===== src/rtl/dmem_store_buffer.sv =====
// Posted-write store buffer between the core data port and dmem; loads bypass, stall on, or forward from queued stores.
// Define STORE_FWD_EN to forward full-word matches to loads; otherwise any address match stalls the load.
module dmem_store_buffer #(
  parameter int DEPTH = 4
) (
  input  logic        clk_i,
  input  logic        reset_i,
  input  logic        core_req_i,
  input  logic        core_we_i,
  input  logic [31:0] core_addr_i,
  input  logic [31:0] core_wd_i,
  input  logic [3:0]  core_mask_i,
  output logic [31:0] core_rd_o,
  output logic        core_wait_o,
  output logic        mem_req_o,
  output logic        mem_we_o,
  output logic [31:0] mem_addr_o,
  output logic [31:0] mem_wd_o,
  output logic [3:0]  mem_mask_o,
  input  logic [31:0] mem_rd_i,
  input  logic        mem_wait_i,
  output logic        sb_empty_o
);
  localparam int PW = $clog2(DEPTH);

  typedef enum logic [1:0] {IDLE, DRAIN, LOAD} state_e;

  state_e        state_q;
  logic [29:0]   ent_addr_q [DEPTH];
  logic [31:0]   ent_data_q [DEPTH];
  logic [3:0]    ent_mask_q [DEPTH];
  logic [PW-1:0] wptr_q, rptr_q, drain_idx;
  logic [PW:0]   cnt_q, cnt_d;
  logic          mem_req_q, mem_we_q;
  logic [31:0]   mem_addr_q, mem_wd_q;
  logic [3:0]    mem_mask_q;

  logic          is_store, is_load, full, enq, deq, hit, fwd_ok, load_go;
  logic          advance, go_load, go_drain;
  logic [31:0]   fwd_data;
  logic          unused_addr_lsb;
`ifdef STORE_FWD_EN
  logic [3:0]    ymask;
`endif

  assign unused_addr_lsb = ^core_addr_i[1:0];

  assign is_store = core_req_i && core_we_i;
  assign is_load  = core_req_i && !core_we_i;
  assign full     = (cnt_q == (PW+1)'(DEPTH));
  assign enq      = is_store && !full;
  assign deq      = (state_q == DRAIN) && !mem_wait_i;
  assign cnt_d    = cnt_q + (PW+1)'(enq) - (PW+1)'(deq);

  // Scan oldest to youngest so the last match seen is the youngest entry.
  always_comb begin
    hit      = 1'b0;
    fwd_ok   = 1'b0;
    fwd_data = 32'h0;
`ifdef STORE_FWD_EN
    ymask    = 4'h0;
`endif
    for (int k = 0; k < DEPTH; k++) begin
      if (((PW+1)'(k) < cnt_q) && (ent_addr_q[rptr_q + PW'(k)] == core_addr_i[31:2])) begin
        hit = 1'b1;
`ifdef STORE_FWD_EN
        ymask    = ent_mask_q[rptr_q + PW'(k)];
        fwd_data = ent_data_q[rptr_q + PW'(k)];
`endif
      end
    end
`ifdef STORE_FWD_EN
    fwd_ok = is_load && hit && (ymask == 4'hF);
`endif
  end

  assign load_go   = is_load && !hit;
  assign advance   = (state_q == IDLE) || !mem_wait_i;
  // The load completing in LOAD is not a new pending load.
  assign go_load   = advance && load_go && (state_q != LOAD);
  assign go_drain  = advance && !go_load &&
                     ((state_q == DRAIN) ? (cnt_q > (PW+1)'(1)) : (cnt_q != '0));
  assign drain_idx = (state_q == DRAIN) ? rptr_q + PW'(1) : rptr_q;

  always_comb begin
    core_wait_o = 1'b1;
    core_rd_o   = 32'h0;
    if (reset_i) begin
      if (is_store) begin
        core_wait_o = full;
      end else if (fwd_ok) begin
        core_wait_o = 1'b0;
        core_rd_o   = fwd_data;
      end else if (is_load && (state_q == LOAD) && !mem_wait_i) begin
        core_wait_o = 1'b0;
        core_rd_o   = mem_rd_i;
      end
    end
  end

  always_ff @(posedge clk_i) begin
    if (enq) begin
      ent_addr_q[wptr_q] <= core_addr_i[31:2];
      ent_data_q[wptr_q] <= core_wd_i;
      ent_mask_q[wptr_q] <= core_mask_i;
    end
  end

  always_ff @(posedge clk_i or negedge reset_i) begin
    if (!reset_i) begin
      state_q    <= IDLE;
      wptr_q     <= '0;
      rptr_q     <= '0;
      cnt_q      <= '0;
      mem_req_q  <= 1'b0;
      mem_we_q   <= 1'b0;
      mem_addr_q <= 32'h0;
      mem_wd_q   <= 32'h0;
      mem_mask_q <= 4'h0;
    end else begin
      cnt_q <= cnt_d;
      if (enq) wptr_q <= wptr_q + PW'(1);
      if (deq) rptr_q <= rptr_q + PW'(1);
      if (go_load) begin
        state_q    <= LOAD;
        mem_req_q  <= 1'b1;
        mem_we_q   <= 1'b0;
        mem_addr_q <= {core_addr_i[31:2], 2'b00};
        mem_wd_q   <= 32'h0;
        mem_mask_q <= 4'hF;
      end else if (go_drain) begin
        state_q    <= DRAIN;
        mem_req_q  <= 1'b1;
        mem_we_q   <= 1'b1;
        mem_addr_q <= {ent_addr_q[drain_idx], 2'b00};
        mem_wd_q   <= ent_data_q[drain_idx];
        mem_mask_q <= ent_mask_q[drain_idx];
      end else if (advance) begin
        state_q    <= IDLE;
        mem_req_q  <= 1'b0;
        mem_we_q   <= 1'b0;
        mem_addr_q <= 32'h0;
        mem_wd_q   <= 32'h0;
        mem_mask_q <= 4'h0;
      end
    end
  end

  assign mem_req_o  = mem_req_q;
  assign mem_we_o   = mem_we_q;
  assign mem_addr_o = mem_addr_q;
  assign mem_wd_o   = mem_wd_q;
  assign mem_mask_o = mem_mask_q;
  assign sb_empty_o = (cnt_q == '0) && (state_q != DRAIN);

endmodule


===== config.mk =====
export PLATFORM = ihp-sg13g2
export DESIGN_NAME = dmem_store_buffer
export DESIGN_NICKNAME = d
export VERILOG_FILES = /design/src/rtl/dmem_store_buffer.sv
export SDC_FILE = /design/constraint.sdc
export NUM_CORES = 1
export LEC_CHECK = 0
export BUFFER_PORTS_ARGS = -buffer_cell sg13g2_buf_2
export CORE_UTILIZATION = 55
export DETAILED_ROUTE_END_ITERATION = 12
export PLACE_DENSITY_LB_ADDON = 0.3
export SYNTH_ARGS = -nofsm -noshare
export SYNTH_HDL_FRONTEND = slang
export SYNTH_SLANG_ARGS = --single-unit
export TNS_END_PERCENT = 10

===== constraint.sdc =====
create_clock -name clk_i -period 4.6 [get_ports clk_i]
set_clock_uncertainty 0.05 [all_clocks]
set_input_delay 0.69 -clock clk_i [delete_from_list [all_inputs] [get_ports clk_i]]
set_output_delay 0.69 -clock clk_i [all_outputs]
set_load 0.01 [all_outputs]

==> qor.yml, run 1 <==
status: "complete, no violations"
grt-ovfl-total: 0
crit_type: "register to register"
postCtsSetupBuffers: 0
min_from: "mem_mask_o[0]$_DFFE_PN0P_"
finalSetupViolCount: 0
cp_data_required_time_ns: 4.76
synthCells: 1810
dr_wl_metal3_um: 35210
routed-wl-metal4_um: 2595
grt_pass1_vias: 15190
grt_max_degree: 9
path_delay_family: "buffers and inverters"
tap_cells: 0
cts_tree: "built"
antenna_found_initial: 0
hold_buffers: 0
pin_count: 209
num_rows: 68
cp-startpoint: "rptr_q[1]$_DFFE_PN0P_"
worstPathArrival_ns: 3.66
leakage_nw: 1830
cts_resized: 0
synthFlopType: "dfrbpq_1"
rsz0062_at_grt: "false"
insertion_delay_ns: 0.34
final_layout_size_suffix_gt1_share_pct: 12.25
crit_path_top_delay_cell: "a22oi_1"
routed_wl_um: 76970
dieHeight_um: 294.0
finish.net_count: 2386
synth_area_leaders: "dfrbpq_1, mux2_1, mux4_1"
drtIter0Drc: 898
portBuffers: 204
crit-reg2reg-launch: "rptr_q[1]$_DFFE_PN0P_"
cts_made_buffers: 52
path_clk_slew_ns: 0.03
powerDensity_mw_per_mm2: 377.0
via_count: 14810
cp_common_cell: "buf_1"
antenna_cells: 0
clk_path_buf_depth: 3
synth.cell_area_mm2: 0.03688
maxSlewViolCount: 0
path_cells: "buf_2, buf_1, buf_1, mux2_1, mux2_1, xnor2_1, nand4_1, or4_1, nor4_1, a22oi_1, a21oi_2, buf_1, buf_1, a21o_1"
drt-pass1-iter-count: 5
crit_path_max_fanout: 8
worstHoldPathType: "register to register"
drcViolationCount: 0
top_layer: "Metal5"
yosysTopAreaCell: "dfrbpq_1"
syn_avg_cell_area_um2: 20.38
h-tree-depth: 3
tightest_slew_ns: 0.7790
fanout_violations: 0
grt_pass1_wl_um: 115100
yosysSeqAreaShare_pct: 45.16
grt_usage_pct: 11.46
yosysUniqueCellTypes: 35
path_buf_inv: 5
drtAntennaViolNets: 0
ys_warn_count: 1
root_buffer: "buf_8"
fp.dieW_um: 294.0
cts.sinks: 340
setup_ws_ns: 1.105
end_kind: "register"
layout-area-overhead-vs-synth_pct: 13.55
cp-start-kind: "register"
dieArea_mm2: 0.08641
fmax_mhz: 286.1
slowest_delay_ns: 0.37
peakVddDrop_mv: 7.050
via_per_inst: 6.483
core_mm2: 0.06638
slew_headroom_pct: 68.93
tns_ns: 0
layout_commonest_cell: "dfrbpq_1"
hpwl_um: 61070
final.min_clock_period_ns: 3.495
post-route-period-util_pct: 75.98
gp_congestion: 0.5562
pre_cts_ws_ns: 1.099
wire_per_inst_um: 33.69
final_cell_mix: "dfrbpq_1, mux2_1, tiehi"
synth-seq-cells: 340
start_util_pct: 55.57
finalHoldViolCount: 0
wl_metal2_um: 38890
yosysTopAreaCellShare_pct: 45.16
max_cap_violations: 0
-- flip-flops by register name (all words and copies together), names as in the netlist --
| signal | flops |
|---|---|
| cnt_q | 3 |
| ent_addr_q | 120 |
| ent_data_q | 128 |
| ent_mask_q | 16 |
| mem_addr_o | 30 |
| mem_mask_o | 4 |
| mem_req_o | 1 |
| mem_wd_o | 32 |
| rptr_q | 2 |
| state_q | 2 |
| wptr_q | 2 |
-- routing by layer --
metal / track usage [%] / up-vias
Metal2: 27.50 / 6951
Metal3: 18.79 / 415
Metal4: 0.2773 / 20
Metal5: 0.05625 / -
Metal1: - / 7427
-- synthesized netlist by cell type, drive strengths merged, types with 20 or more instances --
cell and count:
buf 241, xnor2 83, a22oi 26, mux4 102, a21oi 64, nand3 39
nand3b 31, mux2 329, and2 77, nand2 149, nor4 20, inv 45
nor2 44, o21ai 92, a221oi 20, dfrbpq 340, a21o 37
-- final timing paths --
path / endpoint / slack (ns) / depth (start not counted)
hold reg to reg: mem_mask_o[0]$_DFFE_PN0P_ / 0.25 / 2
max in group asynchronous: mem_wd_o[5]$_DFFE_PN0P_ / 2.55 / 6
setup / recovery: mem_wd_o[31]$_DFFE_PN0P_ / 1.11 / 14
hold / removal: mem_mask_o[0]$_DFFE_PN0P_ / 0.25 / 2
min in group asynchronous: mem_addr_o[11]$_DFFE_PN0P_ / 0.57 / 1
setup reg to reg: mem_wd_o[31]$_DFFE_PN0P_ / 1.11 / 14
-- power breakdown --
group          switching, mW  internal, mW
logic                   2.89          3.63
clock network          0.870          1.65
registers              0.746          5.99
total                   4.51          11.3
-- worst register-to-register path: stages, from the launching register on --
cell	delay, ns
dfrbpq_1	0.34
buf_2	0.23
buf_1	0.25
buf_1	0.25
mux2_1	0.23
mux2_1	0.13
xnor2_1	0.13
nand4_1	0.14
or4_1	0.21
nor4_1	0.14
a22oi_1	0.37
a21oi_2	0.34
buf_1	0.24
buf_1	0.19
a21o_1	0.14
-- layout make-up --
type	instances	area, µm²
inverter	45	250.4
timing repair buffer	394	3246
clock buffer	57	2390
tie	266	1931
clock inverter	1	10.89
multi-input combinational	1182	17400
sequential	340	16660
fill	3142	24500
-- per-stage QoR --
| step | instances | util [%] | instance area, µm² | total power, mW | hold WS (ns) |
|---|---|---|---|---|---|
| finish | 2285 | 63.09 | 41880 | 15.79 | 0.2479 |
| global route | 2285 | 63.09 | 41880 | 16.47 | 0.2635 |
| CTS | 2285 | 63.09 | 41880 | 15.76 | 0.2484 |
| detailed placement | 2227 | 59.48 | 39480 | 13.20 | 0.2438 |
| global placement | 2227 | 59.48 | 39480 | 13.05 | 0.2365 |
| floorplan | 2074 | - | 38800 | 11.93 | 0.2222 |
-- kinds of logic after synthesis --
kind of cell	Yosys count	synth area share, %
other	2	0.03936
flip-flops	340	45.16
AO/OA/AOI/OAI	239	6.678
XOR/XNOR	94	3.699
AND/OR/NAND/NOR	418	10.07
buffers and inverters	286	7.635
multiplexers	431	26.72
(Power assumes the default switching activity.)
==> run 2: changes to the inputs <==
==> constraint.sdc (replaced) <==
create_clock -name clk_i -period 3.6 [get_ports clk_i]
set_clock_uncertainty 0.05 [all_clocks]
set_input_delay 0.54 -clock clk_i [delete_from_list [all_inputs] [get_ports clk_i]]
set_output_delay 0.54 -clock clk_i [all_outputs]
set_load 0.01 [all_outputs]
==> qor.yml, run 2 (synthesis gave the netlist of run 1 again) <==
status: "complete, no violations"
grt_usage_pct: 11.53
layout-area-overhead-vs-synth_pct: 14.10
slowest_delay_ns: 0.29
core_mm2: 0.06638
dieHeight_um: 294.0
drtIter0Drc: 901
rsz0062_at_grt: "false"
tightest_slew_ns: 0.7942
dp_cells: 2244
worstPathArrival_ns: 3.35
r2r-end: "mem_wd_o[23]$_DFFE_PN0P_"
drt-pass1-iter-count: 5
finalHoldViolCount: 0
maxSlewViolCount: 0
worst-r2r-cell-count: 12
grt_pass1_wl_um: 116500
dieArea_mm2: 0.08641
finalSetupViolCount: 0
largest_register_ffs: 128
clk_path_buf_depth: 3
final.min_clock_period_ns: 3.188
hold_buffers: 0
cts.sinks: 340
tns_ns: 0
crit_type: "register to register"
fmax_mhz: 313.7
grt-ovfl-total: 0
fanout_violations: 0
grt_most_used_layer: "Metal2"
layout_commonest_cell: "dfrbpq_1"
globalRoutemetal3Util_pct: 18.97
slew_headroom_pct: 68.33
hold_ws_ns: 0.2489
peakVddDrop_mv: 9.103
critPathCapture: "mem_wd_o[23]$_DFFE_PN0P_"
grt_max_degree: 9
via_count: 14650
cp_data_required_time_ns: 3.76
crit_path_top_delay_cell: "dfrbpq_1"
path_delay_family: "simple AND/OR/NAND/NOR gates"
postCtsSetupBuffers: 0
tap_cells: 0
routed_wl_um: 76720
portBuffers: 204
start_util_pct: 55.57
final_layout_size_suffix_gt1_share_pct: 13.16
wire_per_inst_um: 33.33
fp.dieW_um: 294.0
antenna_cells: 0
via_per_inst: 6.365
grt_util_metal4_pct: 0.1684
drtAntennaViolNets: 0
pin_count: 209
regMostFlops: "ent_data_q"
leakage_nw: 1814
cp-startpoint: "rptr_q[0]$_DFFE_PN0P_"
hpwl_um: 60810
nFillCells: 3156
antenna_found_initial: 0
path_clk_slew_ns: 0.03
finish.net_count: 2403
max_cap_violations: 0
path_cells: "buf_2, buf_1, mux4_1, and2_1, nor4_1, nand4_1, nor4_2, nand4_1, and4_1, a21oi_2, buf_1, a21o_1"
num_rows: 68
crit-reg2reg-launch: "rptr_q[0]$_DFFE_PN0P_"
final_cell_mix: "dfrbpq_1, mux2_1, tiehi"
h-tree-depth: 3
instances_no_fill: 2302
cts_resized: 0
grt_pass1_vias: 15490
end_kind: "register"
insertion_delay_ns: 0.33
cp.depth: 12
cts_tree: "built"
worstHoldPathType: "register to register"
cp-start-kind: "register"
crit_path_max_fanout: 8
cts_made_buffers: 52
gp_congestion: 0.5402
root_buffer: "buf_8"
path_buf_inv: 3
drcViolationCount: 0
reg2reg_slack_ns: 0.41
powerDensity_mw_per_mm2: 480.8
post-route-period-util_pct: 88.56
metal2_usage_pct: 27.64
==> run 2: changes by cell type in the layout (fill, tap and decap cells not counted) <==
cell / before / now
buf_4: 0 / 2
buf_8: 9 / 11
buf_2: 213 / 232
buf_1: 181 / 175
==> run 2: worst min path at each step <==
stage                           startpoint                          end  slack (ns)  cells past startpoint
2_1_floorplan  ent_addr_q[1][14]$_DFFE_PP_  ent_addr_q[1][14]$_DFFE_PP_        0.22                      2
3_3_place_gp   ent_addr_q[3][14]$_DFFE_PP_  ent_addr_q[3][14]$_DFFE_PP_        0.24                      2
3_5_place_dp   ent_addr_q[3][14]$_DFFE_PP_  ent_addr_q[3][14]$_DFFE_PP_        0.24                      2
4_1_cts        ent_addr_q[3][14]$_DFFE_PP_  ent_addr_q[3][14]$_DFFE_PP_        0.25                      2
5_1_grt              mem_req_o$_DFFE_PN0P_        mem_req_o$_DFFE_PN0P_        0.26                      2
6_report       ent_addr_q[3][14]$_DFFE_PP_  ent_addr_q[3][14]$_DFFE_PP_        0.25                      2
==> run 2: where the power goes <==
| group | total [mW] | switching [mW] | internal, mW |
|---|---|---|---|
| registers | 8.61 | 0.948 | 7.66 |
| clock network | 3.23 | 1.12 | 2.11 |
| logic | 8.39 | 3.70 | 4.70 |
==> run 2: stage by stage <==
step / setup slack [ns] / power [mW] / area [µm²] / util (%)
6_report: 0.4120 / 20.24 / 42090 / 63.40
5_1_grt: 0.2589 / 21.12 / 42090 / 63.40
4_1_cts: 0.4518 / 20.20 / 42090 / 63.40
3_5_place_dp: 0.4702 / 16.93 / 39680 / 59.79
3_3_place_gp: 0.5260 / 16.73 / 39680 / 59.79
2_1_floorplan: 1.489 / 15.24 / 38800 / -
==> run 2: cell type report <==
type	count	area, µm²	area share (%)
flip-flops and latches	340	16660	39.58
clock buffers	57	2390	5.678
tie cells	266	1931	4.587
inverters	45	250.4	0.5950
clock inverters	1	10.89	0.02587
multi-input cells	1182	17400	41.34
repair buffers	411	3451	8.200
==> run 2: worst reg2reg max path: cells and delay by family (launching register included) <==
kind,cells,stage delay (ns)
AND/OR/NAND/NOR,6,1.28
multiplexers,1,0.29
flip-flops,1,0.29
AO/OA/AOI/OAI,2,0.45
buffers and inverters,3,0.71
==> run 2: per-layer routing <==
metal	wire length (µm)	part of all wire [%]	vias to the layer above
Metal4	2159	2.8	28
Metal3	35100	46	320
Metal1	-	-	7467
Metal2	39090	51	6838
Metal5	358	0.47	-
==> run 3: changes to the inputs <==
==> constraint.sdc (replaced) <==
create_clock -name clk_i -period 3.8 [get_ports clk_i]
set_clock_uncertainty 0.05 [all_clocks]
set_input_delay 0.57 -clock clk_i [delete_from_list [all_inputs] [get_ports clk_i]]
set_output_delay 0.57 -clock clk_i [all_outputs]
set_load 0.01 [all_outputs]
==> qor.yml, run 3 (synthesis gave the netlist of run 1 again) <==
status: "complete, no violations"
antenna_cells: 0
tap_cells: 0
final.min_clock_period_ns: 3.096
num_rows: 68
drtIter0Drc: 814
peakVddDrop_mv: 10.35
start_util_pct: 55.57
core_mm2: 0.06638
cts_resized: 0
cp_common_cell: "buf_1"
dr_wl_metal3_um: 35750
antenna_found_initial: 0
wire_per_inst_um: 33.33
path_clk_slew_ns: 0.03
drt-pass1-iter-count: 5
pin_count: 209
postCtsSetupBuffers: 0
finalSetupViolCount: 0
worstPathArrival_ns: 3.25
via_per_inst: 6.418
grt_pass1_wl_um: 115900
post-route-period-util_pct: 81.49
slowest_delay_ns: 0.35
fmax_mhz: 323.0
hpwl_um: 60700
hold_depth: 2
maxSlewViolCount: 0
via_count: 14820
routed-wl-metal4_um: 2066
pre_cts_ws_ns: 0.7900
cts.sinks: 340
dp_cells: 2251
powerDensity_mw_per_mm2: 456.0
fin_area_mm2: 0.04211
layout_commonest_cell: "dfrbpq_1"
leakage_nw: 1812
dieArea_mm2: 0.08641
finalHoldViolCount: 0
multi_input_comb_area_mm2: 0.01740
critPathCapture: "mem_wd_o[31]$_DFFE_PN0P_"
layout-area-overhead-vs-synth_pct: 14.16
slew_headroom_pct: 70.64
cts_tree: "built"
crit_path_top_delay_cell: "buf_1"
worstHoldPathType: "register to register"
fanout_violations: 0
dpl_cell_area_mm2: 0.03971
crit_path_max_fanout: 8
top_layer: "Metal5"
p_total_mw: 19.20
nFillCells: 3155
dieHeight_um: 294.0
regMostFlops: "ent_data_q"
cts_made_buffers: 52
grt_usage_pct: 11.48
final_cell_mix: "dfrbpq_1, mux2_1, tiehi"
setup_ws_ns: 0.7036
cp_data_required_time_ns: 3.95
hold_ws_ns: 0.2475
h-tree-depth: 3
gp_congestion: 0.5484
wl_metal2_um: 38850
portBuffers: 204
worst-r2r-cell-count: 11
path_cells: "buf_1, buf_1, mux4_1, xnor2_1, nand4_1, nor4_1, nand4_1, and4_1, a21oi_2, buf_1, a21o_1"
clk_path_buf_depth: 3
grt_pass1_vias: 15560
r2r-end: "mem_wd_o[31]$_DFFE_PN0P_"
cp-startpoint: "rptr_q[0]$_DFFE_PN0P_"
end_kind: "register"
largest_register_ffs: 128
drtAntennaViolNets: 0
finish.net_count: 2410
tightest_slew_ns: 0.7361
fin_util_pct: 63.43
max_cap_violations: 0
hold_buffers: 0
ff_latch_area_mm2: 0.01666
grt-ovfl-total: 0
fp.dieW_um: 294.0
instances_no_fill: 2309
grt_max_degree: 9
final_layout_size_suffix_gt1_share_pct: 12.43
root_buffer: "buf_8"
tns_ns: 0
cp-start-kind: "register"
reg2reg_slack_ns: 0.70
crit-reg2reg-launch: "rptr_q[0]$_DFFE_PN0P_"
crit_type: "register to register"
routed_wl_um: 76960
drcViolationCount: 0
insertion_delay_ns: 0.33
rsz0062_at_grt: "false"
-- run 3: changes by cell type in the layout (fill, tap and decap cells not counted) --
cell | before | now
buf_2 | 232 | 216
buf_1 | 175 | 198
-- run 3: layer usage --
metal / global-route usage (%) / vias up
Metal2: 27.34 / 6998
Metal4: 0.1040 / 14
Metal5: 0.1487 / -
Metal3: 19.06 / 334
Metal1: - / 7473
-- run 3: area by class of cell --
type	count	area share (%)
clock buffer	57	5.675
inverter	45	0.5946
tie	266	4.585
sequential	340	39.56
multi-input combinational	1182	41.32
clock inverter	1	0.02585
timing repair buffer	418	8.248
-- run 3: power by group --
| part | internal (mW) | switching, mW |
|---|---|---|
| logic | 4.45 | 3.53 |
| clock network | 2.00 | 1.06 |
| registers | 7.26 | 0.900 |
-- run 3: how the worst min path moves through the flow --
stage	endpoint	startpoint	slack, ns
6_report	mem_mask_o[0]$_DFFE_PN0P_	mem_mask_o[0]$_DFFE_PN0P_	0.25
5_1_grt	mem_mask_o[0]$_DFFE_PN0P_	mem_mask_o[0]$_DFFE_PN0P_	0.27
4_1_cts	ent_addr_q[1][14]$_DFFE_PP_	ent_addr_q[1][14]$_DFFE_PP_	0.25
3_5_place_dp	ent_addr_q[1][14]$_DFFE_PP_	ent_addr_q[1][14]$_DFFE_PP_	0.24
3_3_place_gp	ent_addr_q[1][14]$_DFFE_PP_	ent_addr_q[1][14]$_DFFE_PP_	0.23
2_1_floorplan	ent_addr_q[1][14]$_DFFE_PP_	ent_addr_q[1][14]$_DFFE_PP_	0.22
-- run 3: worst max-delay path: cells and delay by family (launching register included) --
family	cells	cell delay [ns]
simple gates	4	0.77
flops	1	0.31
mux	1	0.32
compound gates	2	0.46
xor+xnor	1	0.18
buf+inv	3	0.88
